===== src/rtl/spi_pkg.sv =====
// Shared definitions for the SPI transaction sequencer: byte width and the
// 3-bit state encoding, also visible on the debug state output.
package spi_pkg;

  localparam int BYTE_W = 8;

  localparam logic [2:0] ST_IDLE      = 3'd0;
  localparam logic [2:0] ST_SETUP     = 3'd1;
  localparam logic [2:0] ST_LOAD      = 3'd2;
  localparam logic [2:0] ST_START     = 3'd3;
  localparam logic [2:0] ST_WAIT_BUSY = 3'd4;
  localparam logic [2:0] ST_XFER      = 3'd5;
  localparam logic [2:0] ST_HOLD      = 3'd6;
  localparam logic [2:0] ST_GAP       = 3'd7;

  typedef enum logic [2:0] {
    S_IDLE      = ST_IDLE,
    S_SETUP     = ST_SETUP,
    S_LOAD      = ST_LOAD,
    S_START     = ST_START,
    S_WAIT_BUSY = ST_WAIT_BUSY,
    S_XFER      = ST_XFER,
    S_HOLD      = ST_HOLD,
    S_GAP       = ST_GAP
  } state_t;

endpackage


===== src/rtl/spi_cs_timer.sv =====
// Loadable down-counter with a zero flag; times the chip-select setup, hold
// and idle intervals. Counts down to zero and parks there.
module spi_cs_timer #(
  parameter int             W       = 8,
  parameter logic [W-1:0]   RST_VAL = '0
) (
  input  logic         clk,
  input  logic         rst,
  input  logic         i_load,
  input  logic [W-1:0] i_load_val,
  output logic         o_zero
);

  logic [W-1:0] r_cnt;

  always_ff @(posedge clk) begin
    if (rst) begin
      r_cnt <= RST_VAL;
    end else if (i_load) begin
      r_cnt <= i_load_val;
    end else if (r_cnt != '0) begin
      r_cnt <= r_cnt - 1'b1;
    end
  end

  assign o_zero = (r_cnt == '0);

endmodule


===== src/rtl/spi_xfer_ctrl.sv =====
// Multi-byte SPI transaction sequencer: owns cs_n timing, feeds the byte
// engine from the TX stream and collects received bytes into the RX stream.
module spi_xfer_ctrl
  import spi_pkg::*;
#(
  parameter int LEN_W    = 8,
  parameter int CS_SETUP = 2,
  parameter int CS_HOLD  = 2,
  parameter int CS_IDLE  = 2
) (
  input  logic              clk,
  input  logic              rst,
  input  logic              cmd_valid,
  output logic              cmd_ready,
  input  logic [LEN_W-1:0]  cmd_len,
  input  logic              cmd_keep_cs,
  input  logic              tx_valid,
  output logic              tx_ready,
  input  logic [BYTE_W-1:0] tx_data,
  output logic              rx_valid,
  input  logic              rx_ready,
  output logic [BYTE_W-1:0] rx_data,
  output logic              done,
  output logic              cs_n,
  output logic              spi_start,
  output logic [BYTE_W-1:0] spi_data_in,
  input  logic              spi_busy,
  input  logic [BYTE_W-1:0] spi_data_out,
  output logic [2:0]        dbg_state
);

  localparam int TMR_W = 8;

  // All streams use valid/ready: a transfer happens on the rising edge where
  // both are high; valid never depends on ready, ready may depend on valid.
  state_t              r_state, w_state_nxt;
  logic [LEN_W-1:0]    r_len, r_cnt;
  logic [LEN_W-1:0]    w_cnt_inc;
  logic                r_keep_cs;
  logic                r_cs_n, r_done, r_rx_valid;
  logic [BYTE_W-1:0]   r_rx_data, r_spi_data_in;
  logic                w_tmr_load, w_tmr_zero;
  logic [TMR_W-1:0]    w_tmr_val;
  logic                w_cmd_fire, w_load_fire, w_byte_done, w_last;

  assign w_cnt_inc = r_cnt + 1'b1;
  assign w_last    = (w_cnt_inc == r_len);

  spi_cs_timer #(
    .W       (TMR_W),
    .RST_VAL (TMR_W'(CS_IDLE - 1))
  ) u_cs_timer (
    .clk        (clk),
    .rst        (rst),
    .i_load     (w_tmr_load),
    .i_load_val (w_tmr_val),
    .o_zero     (w_tmr_zero)
  );

  always_ff @(posedge clk) begin
    if (rst) r_state <= S_GAP;
    else     r_state <= w_state_nxt;
  end

  always_comb begin
    w_state_nxt = r_state;
    cmd_ready   = 1'b0;
    tx_ready    = 1'b0;
    spi_start   = 1'b0;
    w_tmr_load  = 1'b0;
    w_tmr_val   = '0;
    w_cmd_fire  = 1'b0;
    w_load_fire = 1'b0;
    w_byte_done = 1'b0;
    case (r_state)
      S_IDLE: begin
        cmd_ready = 1'b1;
        if (cmd_valid) begin
          w_cmd_fire = 1'b1;
          if (cmd_len != '0) begin
            // A previous keep_cs command left cs_n low: skip setup.
            if (!r_cs_n) begin
              w_state_nxt = S_LOAD;
            end else begin
              w_state_nxt = S_SETUP;
              w_tmr_load  = 1'b1;
              w_tmr_val   = TMR_W'(CS_SETUP - 1);
            end
          end
        end
      end
      S_SETUP: if (w_tmr_zero) w_state_nxt = S_LOAD;
      S_LOAD: begin
        // Holding off while rx_valid is set keeps the single RX register safe.
        if (tx_valid && !r_rx_valid && !spi_busy) begin
          tx_ready    = 1'b1;
          w_load_fire = 1'b1;
          w_state_nxt = S_START;
        end
      end
      S_START: begin
        spi_start   = 1'b1;
        w_state_nxt = S_WAIT_BUSY;
      end
      S_WAIT_BUSY: if (spi_busy) w_state_nxt = S_XFER;
      S_XFER: begin
        if (!spi_busy) begin
          w_byte_done = 1'b1;
          if (!w_last) begin
            w_state_nxt = S_LOAD;
          end else if (r_keep_cs) begin
            w_state_nxt = S_IDLE;
          end else begin
            w_state_nxt = S_HOLD;
            w_tmr_load  = 1'b1;
            w_tmr_val   = TMR_W'(CS_HOLD - 1);
          end
        end
      end
      S_HOLD: begin
        if (w_tmr_zero) begin
          w_state_nxt = S_GAP;
          w_tmr_load  = 1'b1;
          w_tmr_val   = TMR_W'(CS_IDLE - 1);
        end
      end
      S_GAP: if (w_tmr_zero) w_state_nxt = S_IDLE;
      default: w_state_nxt = S_GAP;
    endcase
  end

  always_ff @(posedge clk) begin
    if (rst) begin
      r_cs_n        <= 1'b1;
      r_done        <= 1'b0;
      r_rx_valid    <= 1'b0;
      r_rx_data     <= '0;
      r_spi_data_in <= '0;
      r_len         <= '0;
      r_cnt         <= '0;
      r_keep_cs     <= 1'b0;
    end else begin
      r_done <= 1'b0;
      if (w_cmd_fire) begin
        r_len     <= cmd_len;
        r_keep_cs <= cmd_keep_cs;
        r_cnt     <= '0;
        if (cmd_len == '0) r_done <= 1'b1;
        else               r_cs_n <= 1'b0;
      end
      if (w_load_fire) r_spi_data_in <= tx_data;
      if (w_byte_done) begin
        r_rx_data  <= spi_data_out;
        r_rx_valid <= 1'b1;
        r_cnt      <= w_cnt_inc;
        if (w_last && r_keep_cs) r_done <= 1'b1;
      end else if (r_rx_valid && rx_ready) begin
        r_rx_valid <= 1'b0;
      end
      if (r_state == S_HOLD && w_tmr_zero) begin
        r_cs_n <= 1'b1;
        r_done <= 1'b1;
      end
    end
  end

  assign cs_n        = r_cs_n;
  assign done        = r_done;
  assign rx_valid    = r_rx_valid;
  assign rx_data     = r_rx_data;
  assign spi_data_in = r_spi_data_in;
  assign dbg_state   = r_state;

endmodule


===== config.mk =====
export PLATFORM = asap7
export DESIGN_NAME = spi_xfer_ctrl
export DESIGN_NICKNAME = d
export VERILOG_FILES = /design/src/rtl/spi_pkg.sv /design/src/rtl/spi_cs_timer.sv /design/src/rtl/spi_xfer_ctrl.sv
export SDC_FILE = /design/constraint.sdc
export NUM_CORES = 1
export LEC_CHECK = 0
export CORE_ASPECT_RATIO = 1.2
export CORE_MARGIN = 1
export CORE_UTILIZATION = 25
export CORNER = TC
export CTS_CLUSTER_DIAMETER = 50
export DETAILED_ROUTE_END_ITERATION = 10
export DONT_BUFFER_PORTS = 1
export MAX_ROUTING_LAYER = M5
export PLACE_DENSITY = 0.51
export RECOVER_POWER = 25
export SYNTH_ARGS = -nofsm -noshare
export SYNTH_HDL_FRONTEND = slang
export SYNTH_SLANG_ARGS = --single-unit

===== constraint.sdc =====
# times in ps, capacitances in fF
create_clock -name clk -period 870 [get_ports clk]
set_input_delay 174 -clock clk [delete_from_list [all_inputs] [get_ports clk]]
set_output_delay 174 -clock clk [all_outputs]
set_load 2 [all_outputs]

==> impl_metrics.env, run 1 <==
export IMPL_synth_top_area_share_pct=37.38
export IMPL_vias=2338
export IMPL_grt_usage_pct=6.086
export IMPL_cts_max_path_buffers=2
export IMPL_crit_buf_inv=2
export IMPL_setup_tns_ps=0
export IMPL_dr_pass1_iters=3
export IMPL_m3_length_um=316
export IMPL_grt_start_max_net_pins=34
export IMPL_max_freq_ghz=2.022
export IMPL_p_leak_nw=34.39
export IMPL_crit_top_cell="INVx1"
export IMPL_initial_core_util_pct=25.68
export IMPL_hold_ws_ps=56.33
export IMPL_clock_skew_ps=4.609
export IMPL_maxCapViolCount=0
export IMPL_m2_length_um=297
export IMPL_ys_top_cells_by_area="DFFHQNx1, OA211x2, OR2x2"
export IMPL_syn_inst=284
export IMPL_via_per_inst=6.319
export IMPL_core_um2=142.8
export IMPL_io_buffer_count=0
export IMPL_rows=48
export IMPL_routedWlPerCell_um=2.030
export IMPL_cts_sinks=47
export IMPL_multi_input_area_um2=19.83
export IMPL_hold_viol=0
export IMPL_timing_rr_start="r_cnt[1]"
export IMPL_critPathKind="reg2out"
export IMPL_fin_crit_ps=494.7
export IMPL_critPathMaxStageDelay_ps=88
export IMPL_synth_xor_area_share_pct=5.726
export IMPL_clock_latency_ps=59
export IMPL_clockRootBuffer="BUFx4"
export IMPL_vdd_drop_max_mv=1.528
export IMPL_clkTransAtPathRegs_ps=28
export IMPL_arrival_ps=321
export IMPL_yosys_warnings=1
export IMPL_yosysUniqueCellTypes=36
export IMPL_n_antenna_cell=0
export IMPL_slew_violations=0
export IMPL_drive_above_1_share_pct=33.58
export IMPL_crit_path_end="tx_ready"
export IMPL_path_delay_family="buffers and inverters"
export IMPL_critPathCaptureType="output pin"
export IMPL_worstPathRequired_ps=696
export IMPL_ys_async_sr_fraction_pct=0
export IMPL_dpl_hpwl_um=562.6
export IMPL_worst_path_stages=3
export IMPL_netlist_area_um2=36.67
export IMPL_yosys_area_top_type="DFFHQNx1"
export IMPL_synth_compound_area_share_pct=23.34
export IMPL_rrSetupSlack_ps=491
export IMPL_setup_viol_count_final=0
export IMPL_gp_congestion=0.5453
export IMPL_grt_pass1_vias=2212
export IMPL_power_density_nw_per_um2=4944
export IMPL_fillers=658
export IMPL_cp_cell_sequence="INVx1, OR4x1, INVx1"
export IMPL_place_ws_ps=374.9
export IMPL_utilization_pct=27.03
export IMPL_cts_tree="done"
export IMPL_cts_resized=0
export IMPL_postRouteAntennaNets=0
export IMPL_min_path_type="reg2reg"
export IMPL_crit_slowest_cell="DFFHQNx1"
export IMPL_grt_pass1_wl_mm=1.161
export IMPL_synth_seq_cells=47
export IMPL_reg2reg_to="u_cs_timer.r_cnt[0]"
export IMPL_status="complete, no violations"
export IMPL_top_layer="M5"
export IMPL_cts_hold_buf=0
export IMPL_die_w_um=13.06
export IMPL_fin_nets=304
export IMPL_worst_slack_ps=375.3
export IMPL_synthSimpleGateAreaFrac_pct=25.01
export IMPL_max_slew_margin_rel_pct=36.13
export IMPL_syn_avg_cell_area_um2=0.1291
export IMPL_synth_nets=315
export IMPL_synthAdderAreaFrac_pct=0
export IMPL_pin_count=56
export IMPL_rsz0062_at_grt="no"
export IMPL_synthFlopType="DFFHQNx1"
export IMPL_seq_area_um2=13.71
export IMPL_area_delta_synth_final_pct=5.248
export IMPL_cts_htree_levels=2
export IMPL_min_period_over_period_pct=56.86
export IMPL_yosysSeqAreaShare_pct=37.38
export IMPL_tightest_slew_ps=204.4
export IMPL_cts_setup_buffers=0
export IMPL_wl_m4_um=99
export IMPL_synth_comb_area_leader="simple AND/OR/NAND/NOR gates"
export IMPL_cts_buffers=5
export IMPL_drcViolationCount=0
export IMPL_reg2reg_depth=6
export IMPL_dieArea_um2=199.3
export IMPL_cp_max_fo=10
export IMPL_start_kind="flop"
export IMPL_drt_iter0_drc=54
export IMPL_power_mw=0.1908
export IMPL_crit_start="dbg_state[0]"
export IMPL_drt_total_wl_um=751
export IMPL_fp_dieH_um=15.27
export IMPL_overflow=0
-- placed cells by master, fill, tap and decap left out --
cell type | synthesis | final
DFFHQNx1 | 47 | 47
INVx1 | 35 | 35
OA211x2 | 28 | 28
OR2x2 | 19 | 19
NAND2x1 | 17 | 17
AO21x1 | 15 | 15
AND3x1 | 9 | 9
NOR2x1 | 9 | 9
AND2x2 | 9 | 9
OR4x1 | 8 | 8
AND4x1 | 8 | 8
AOI21x1 | 8 | 8
XNOR2x2 | 7 | 7
OA21x2 | 7 | 7
OR3x1 | 6 | 6
XOR2x2 | 5 | 5
OAI21x1 | 5 | 5
BUFx4 | 0 | 5
NOR2x2 | 4 | 4
AO32x1 | 3 | 3
AND5x1 | 2 | 2
AO221x1 | 2 | 2
AOI211x1 | 2 | 2
OAI22x1 | 2 | 2
INVx3 | 0 | 2
OR5x2 | 1 | 1
NOR3x1 | 1 | 1
XNOR2x1 | 1 | 1
AO21x2 | 1 | 1
NAND3x1 | 1 | 1
AO211x2 | 1 | 1
AND4x2 | 1 | 1
AO22x1 | 1 | 1
OR2x4 | 1 | 1
BUFx2 | 12 | 1
-- cells by family after synthesis --
logic type	count (synthesis)
compound gates	75
xor+xnor	13
buf+inv	53
flops	47
simple gates	96
-- synth_stat cells, types with 2 or more instances --
master    number
OR2x2         19
AOI211x1       2
AO32x1         3
BUFx6f         3
AND5x1         2
BUFx2         12
AO21x1        15
AOI21x1        8
OR4x1          8
OA211x2       28
AND2x2         9
BUFx3          2
NOR2x1         9
NOR2x2         4
NAND2x1       17
AND3x1         9
OA21x2         7
XOR2x2         5
OAI21x1        5
OR3x1          6
INVx1         35
OAI22x1        2
AND4x1         8
AO221x1        2
DFFHQNx1      47
XNOR2x2        7
-- final cells by class --
| type | count | area share (%) |
|---|---|---|
| clock buffers | 6 | 1.511 |
| clock inverters | 2 | 0.3778 |
| inverters | 35 | 3.967 |
| multi-input cells | 184 | 51.38 |
| flip-flops and latches | 47 | 35.51 |
| well taps | 96 | 7.253 |
-- stage by stage --
| step | cells | cell area (um^2) |
|---|---|---|
| 5_1_grt | 370 | 38.59 |
| 6_report | 370 | 38.59 |
| 3_5_place_dp | 362 | 37.86 |
| 3_3_place_gp | 362 | 37.86 |
| 4_1_cts | 370 | 38.59 |
| 2_1_floorplan | 284 | 36.67 |
-- per-layer routing --
metal | vias to the layer above | GRT usage [%]
M4 | 25 | 2.856
M3 | 113 | 8.029
M5 | 0 | 2.046
M6 | 0 | -
M2 | 1247 | 10.29
M1 | 953 | -
M7 | - | -
-- flip-flops by register name (all words and copies together) (netlist names) --
signal	flops
done	1
r_keep_cs	1
cs_n	1
u_cs_timer.r_cnt	8
rx_data	8
spi_data_in	8
dbg_state	3
rx_valid	1
r_cnt	8
r_len	8
-- worst min path at each step --
stage | startpoint | endpoint | slack, ps | cells past startpoint
6_report | u_cs_timer.r_cnt[7] | u_cs_timer.r_cnt[7] | 56 | 1
5_1_grt | u_cs_timer.r_cnt[7] | u_cs_timer.r_cnt[7] | 59 | 1
4_1_cts | u_cs_timer.r_cnt[7] | u_cs_timer.r_cnt[7] | 57 | 1
3_5_place_dp | u_cs_timer.r_cnt[7] | u_cs_timer.r_cnt[7] | 57 | 1
3_3_place_gp | u_cs_timer.r_cnt[7] | u_cs_timer.r_cnt[7] | 55 | 1
2_1_floorplan | u_cs_timer.r_cnt[7] | u_cs_timer.r_cnt[7] | 52 | 1
-- worst register-to-register path, stage by stage, from the launching register on --
cell and delay [ps]:
DFFHQNx1 80, OR4x1 79, OAI21x1 25, AND3x1 34, AND5x1 46, AO21x1 68
AO21x2 36
-- power by group --
group / internal [mW] / total (mW) / switching, mW
Clock: 0.0126 / 0.0340 / 0.0215
Sequential: 0.0782 / 0.0895 / 0.0113
Combinational: 0.0306 / 0.0672 / 0.0366
No activity file was read; power rests on OpenSTA's default activity.
==> run 2: changes to the inputs <==
--- a/config.mk
+++ b/config.mk
@@ -5,6 +5,7 @@
 export SDC_FILE = /design/constraint.sdc
 export NUM_CORES = 1
 export LEC_CHECK = 0
+export ABC_AREA = 1
 export CORE_ASPECT_RATIO = 1.2
 export CORE_MARGIN = 1
 export CORE_UTILIZATION = 25
@@ -13,7 +14,7 @@
 export DETAILED_ROUTE_END_ITERATION = 10
 export DONT_BUFFER_PORTS = 1
 export MAX_ROUTING_LAYER = M5
-export PLACE_DENSITY = 0.51
+export PLACE_DENSITY = 0.52
 export RECOVER_POWER = 25
 export SYNTH_ARGS = -nofsm -noshare
 export SYNTH_HDL_FRONTEND = slang
==> constraint.sdc (replaced) <==
# times in ps, capacitances in fF
create_clock -name clk -period 420 [get_ports clk]
set_input_delay 84 -clock clk [delete_from_list [all_inputs] [get_ports clk]]
set_output_delay 84 -clock clk [all_outputs]
set_load 2 [all_outputs]
==> run 2 against run 1 <==
Non-clock buffer count is 2 higher. Combinational power is 120% higher. Cell count is 5.7% higher. Power is 120% higher. Highest routed layer unchanged. Sequential power is 110% higher. Die area is 2.0% higher. Utilization is 0.14 points higher. Clock power grew to 2.7 times the previous value. Sequential cell count stayed put.
==> impl_metrics.env, run 2 <==
export IMPL_status="complete, no violations"
export IMPL_initial_core_util_pct=25.49
export IMPL_syn_inst=299
export IMPL_cts_setup_buffers=0
export IMPL_io_buffer_count=0
export IMPL_clockRootBuffer="BUFx4"
export IMPL_switching_share_pct=34.90
export IMPL_vdd_drop_max_mv=4.700
export IMPL_min_path_type="in2reg"
export IMPL_reg2reg_depth=9
export IMPL_dpl_hpwl_um=549.8
export IMPL_cts_htree_levels=2
export IMPL_rrSetupSlack_ps=70
export IMPL_cts_resized=0
export IMPL_slew_violations=0
export IMPL_die_w_um=13.18
export IMPL_drt_total_wl_um=721
export IMPL_arrival_ps=268
export IMPL_layout_common_cells="INVx1, DFFHQNx1, OA21x2"
export IMPL_start_kind="flop"
export IMPL_max_freq_ghz=2.844
export IMPL_overflow=0
export IMPL_p_comb_share_pct=34.8
export IMPL_grt_pass1_vias=2329
export IMPL_syn_avg_cell_area_um2=0.1255
export IMPL_cts_max_path_buffers=2
export IMPL_p_int_mw=0.2758
export IMPL_power_frac_seq_pct=43.4
export IMPL_setup_tns_ps=0
export IMPL_synth_top_area_share_pct=36.53
export IMPL_min_period_over_period_pct=83.71
export IMPL_power_density_nw_per_um2=10590
export IMPL_placed_cells_incl_taps=384
export IMPL_clock_skew_ps=4.150
export IMPL_drt_iter0_drc=18
export IMPL_critPathCaptureType="output pin"
export IMPL_drcViolationCount=0
export IMPL_p_switching_mw=0.1479
export IMPL_fp_dieH_um=15.42
export IMPL_cts_buffers=5
export IMPL_yosysUniqueCellTypes=34
export IMPL_grt_pass1_wl_mm=1.137
export IMPL_cts_hold_buf=0
export IMPL_m2_length_um=266
export IMPL_fin_nets=324
export IMPL_netlist_area_um2=37.51
export IMPL_rows=49
export IMPL_yosys_warnings=1
export IMPL_clkTransAtPathRegs_ps=30
export IMPL_setup_viol_count_final=0
export IMPL_synth_most_common_cell="INVx1"
export IMPL_cts_tree="done"
export IMPL_fin_crit_ps=351.6
export IMPL_crit_start="dbg_state[1]"
export IMPL_clock_latency_ps=60
export IMPL_via_per_inst=5.872
export IMPL_synth_common_cells="INVx1, DFFHQNx1, OA21x2"
export IMPL_yosysSeqAreaShare_pct=36.53
export IMPL_dr_pass1_iters=2
export IMPL_dieArea_um2=203.2
export IMPL_synth_seq_cells=47
export IMPL_crit_path_end="tx_ready"
export IMPL_drive_above_1_share_pct=32.08
export IMPL_cts_sinks=47
export IMPL_postRouteAntennaNets=0
export IMPL_vias=2296
export IMPL_power_mw=0.4237
export IMPL_max_slew_margin_rel_pct=66.06
export IMPL_pin_count=56
export IMPL_routedWlPerCell_um=1.844
export IMPL_maxCapViolCount=0
export IMPL_core_um2=147.2
export IMPL_rsz0062_at_grt="no"
export IMPL_grt_usage_pct=5.788
export IMPL_wl_m4_um=67
export IMPL_reg2reg_to="u_cs_timer.r_cnt[3]"
export IMPL_synthFlopType="DFFHQNx1"
export IMPL_m3_length_um=333
export IMPL_ys_async_sr_fraction_pct=0
export IMPL_clockPowerShare_pct=21.8
export IMPL_yosys_area_top_type="DFFHQNx1"
export IMPL_timing_rr_start="r_cnt[0]"
export IMPL_cp_max_fo=10
export IMPL_synth_nets=330
export IMPL_n_antenna_cell=0
export IMPL_fin_cells=391
export IMPL_critPathKind="reg2out"
export IMPL_tightest_slew_ps=108.6
export IMPL_p_leak_nw=35.55
export IMPL_grt_start_max_net_pins=22
export IMPL_final_common_cell="INVx1"
export IMPL_gp_congestion=0.5650
export IMPL_area_delta_synth_final_pct=6.608
export IMPL_ys_top_cells_by_area="DFFHQNx1, OA21x2, INVx1"
export IMPL_worstPathRequired_ps=336
export IMPL_hold_viol=0
==> run 2: cell types whose count changed in the layout (fill, tap and decap cells not counted), sizes merged, moves of 7 or more <==
cell   before  now
OR4         8    1
AO21       16    7
OA211      28    4
OR2        20    1
AND4        9    1
INV        37   55
NOR2       13   27
OA21        7   46
==> run 2: area by class of cell <==
type	count	area [um^2]
fillers	690	107.2
clock inverters	1	0.07290
flip-flops and latches	47	13.71
repair buffers	2	0.1750
well taps	98	2.858
inverters	54	2.391
multi-input cells	183	19.84
clock buffers	6	0.9477
==> run 2: through the flow <==
stage | hold WS, ps | util, % | setup slack, ps | cell area (um^2)
after floorplan | 54.61 | - | 118.4 | 37.51
after global placement | 60.48 | 26.48 | 74.58 | 38.97
after detailed placement | 59.70 | 26.48 | 69.88 | 38.97
after CTS | 10.88 | 27.17 | 65.49 | 39.99
after global routing | 9.915 | 27.17 | 54.61 | 39.99
final | 12.64 | 27.17 | 68.42 | 39.99
==> run 2: logic make-up after synthesis <==
logic type | share of synthesized area, %
compound gates | 24.68
xor+xnor | 6.102
buf+inv | 10.57
flops | 36.53
simple gates | 22.11
==> run 2: worst min-delay path by stage <==
stage | from | to | slack [ps] | cells past startpoint
global route | rst | done | 10 | 1
global placement | r_len[7] | r_len[7] | 60 | 1
CTS | rst | done | 11 | 1
finish | rst | done | 13 | 1
detailed placement | r_len[7] | r_len[7] | 60 | 1
floorplan | r_len[0] | r_len[0] | 55 | 1
==> run 2: critical path, cell delays in order, from the launching register on <==
cell      delay, ps
DFFHQNx1         76
INVx1            50
AND3x1           39
AND2x2           37
==> run 2: routing by layer <==
layer	part of all wire, %	track usage [%]	vias to the layer above
M4	9.3	2.472	50
M1	-	-	933
M5	7.2	2.401	0
M6	0	-	0
M7	0	-	-
M2	37	8.433	1203
M3	46	8.623	110
==> run 2: power groups by stage <==
| stage | logic, mW | registers [mW] | clock network, mW |
|---|---|---|---|
| after detailed placement | 0.148 | 0.190 | 0 |
| after global placement | 0.148 | 0.190 | 0 |
| after CTS | 0.149 | 0.184 | 0.0958 |
| after global routing | 0.155 | 0.185 | 0.0995 |
| after floorplan | 0.153 | 0.180 | 0 |
| final | 0.147 | 0.184 | 0.0925 |
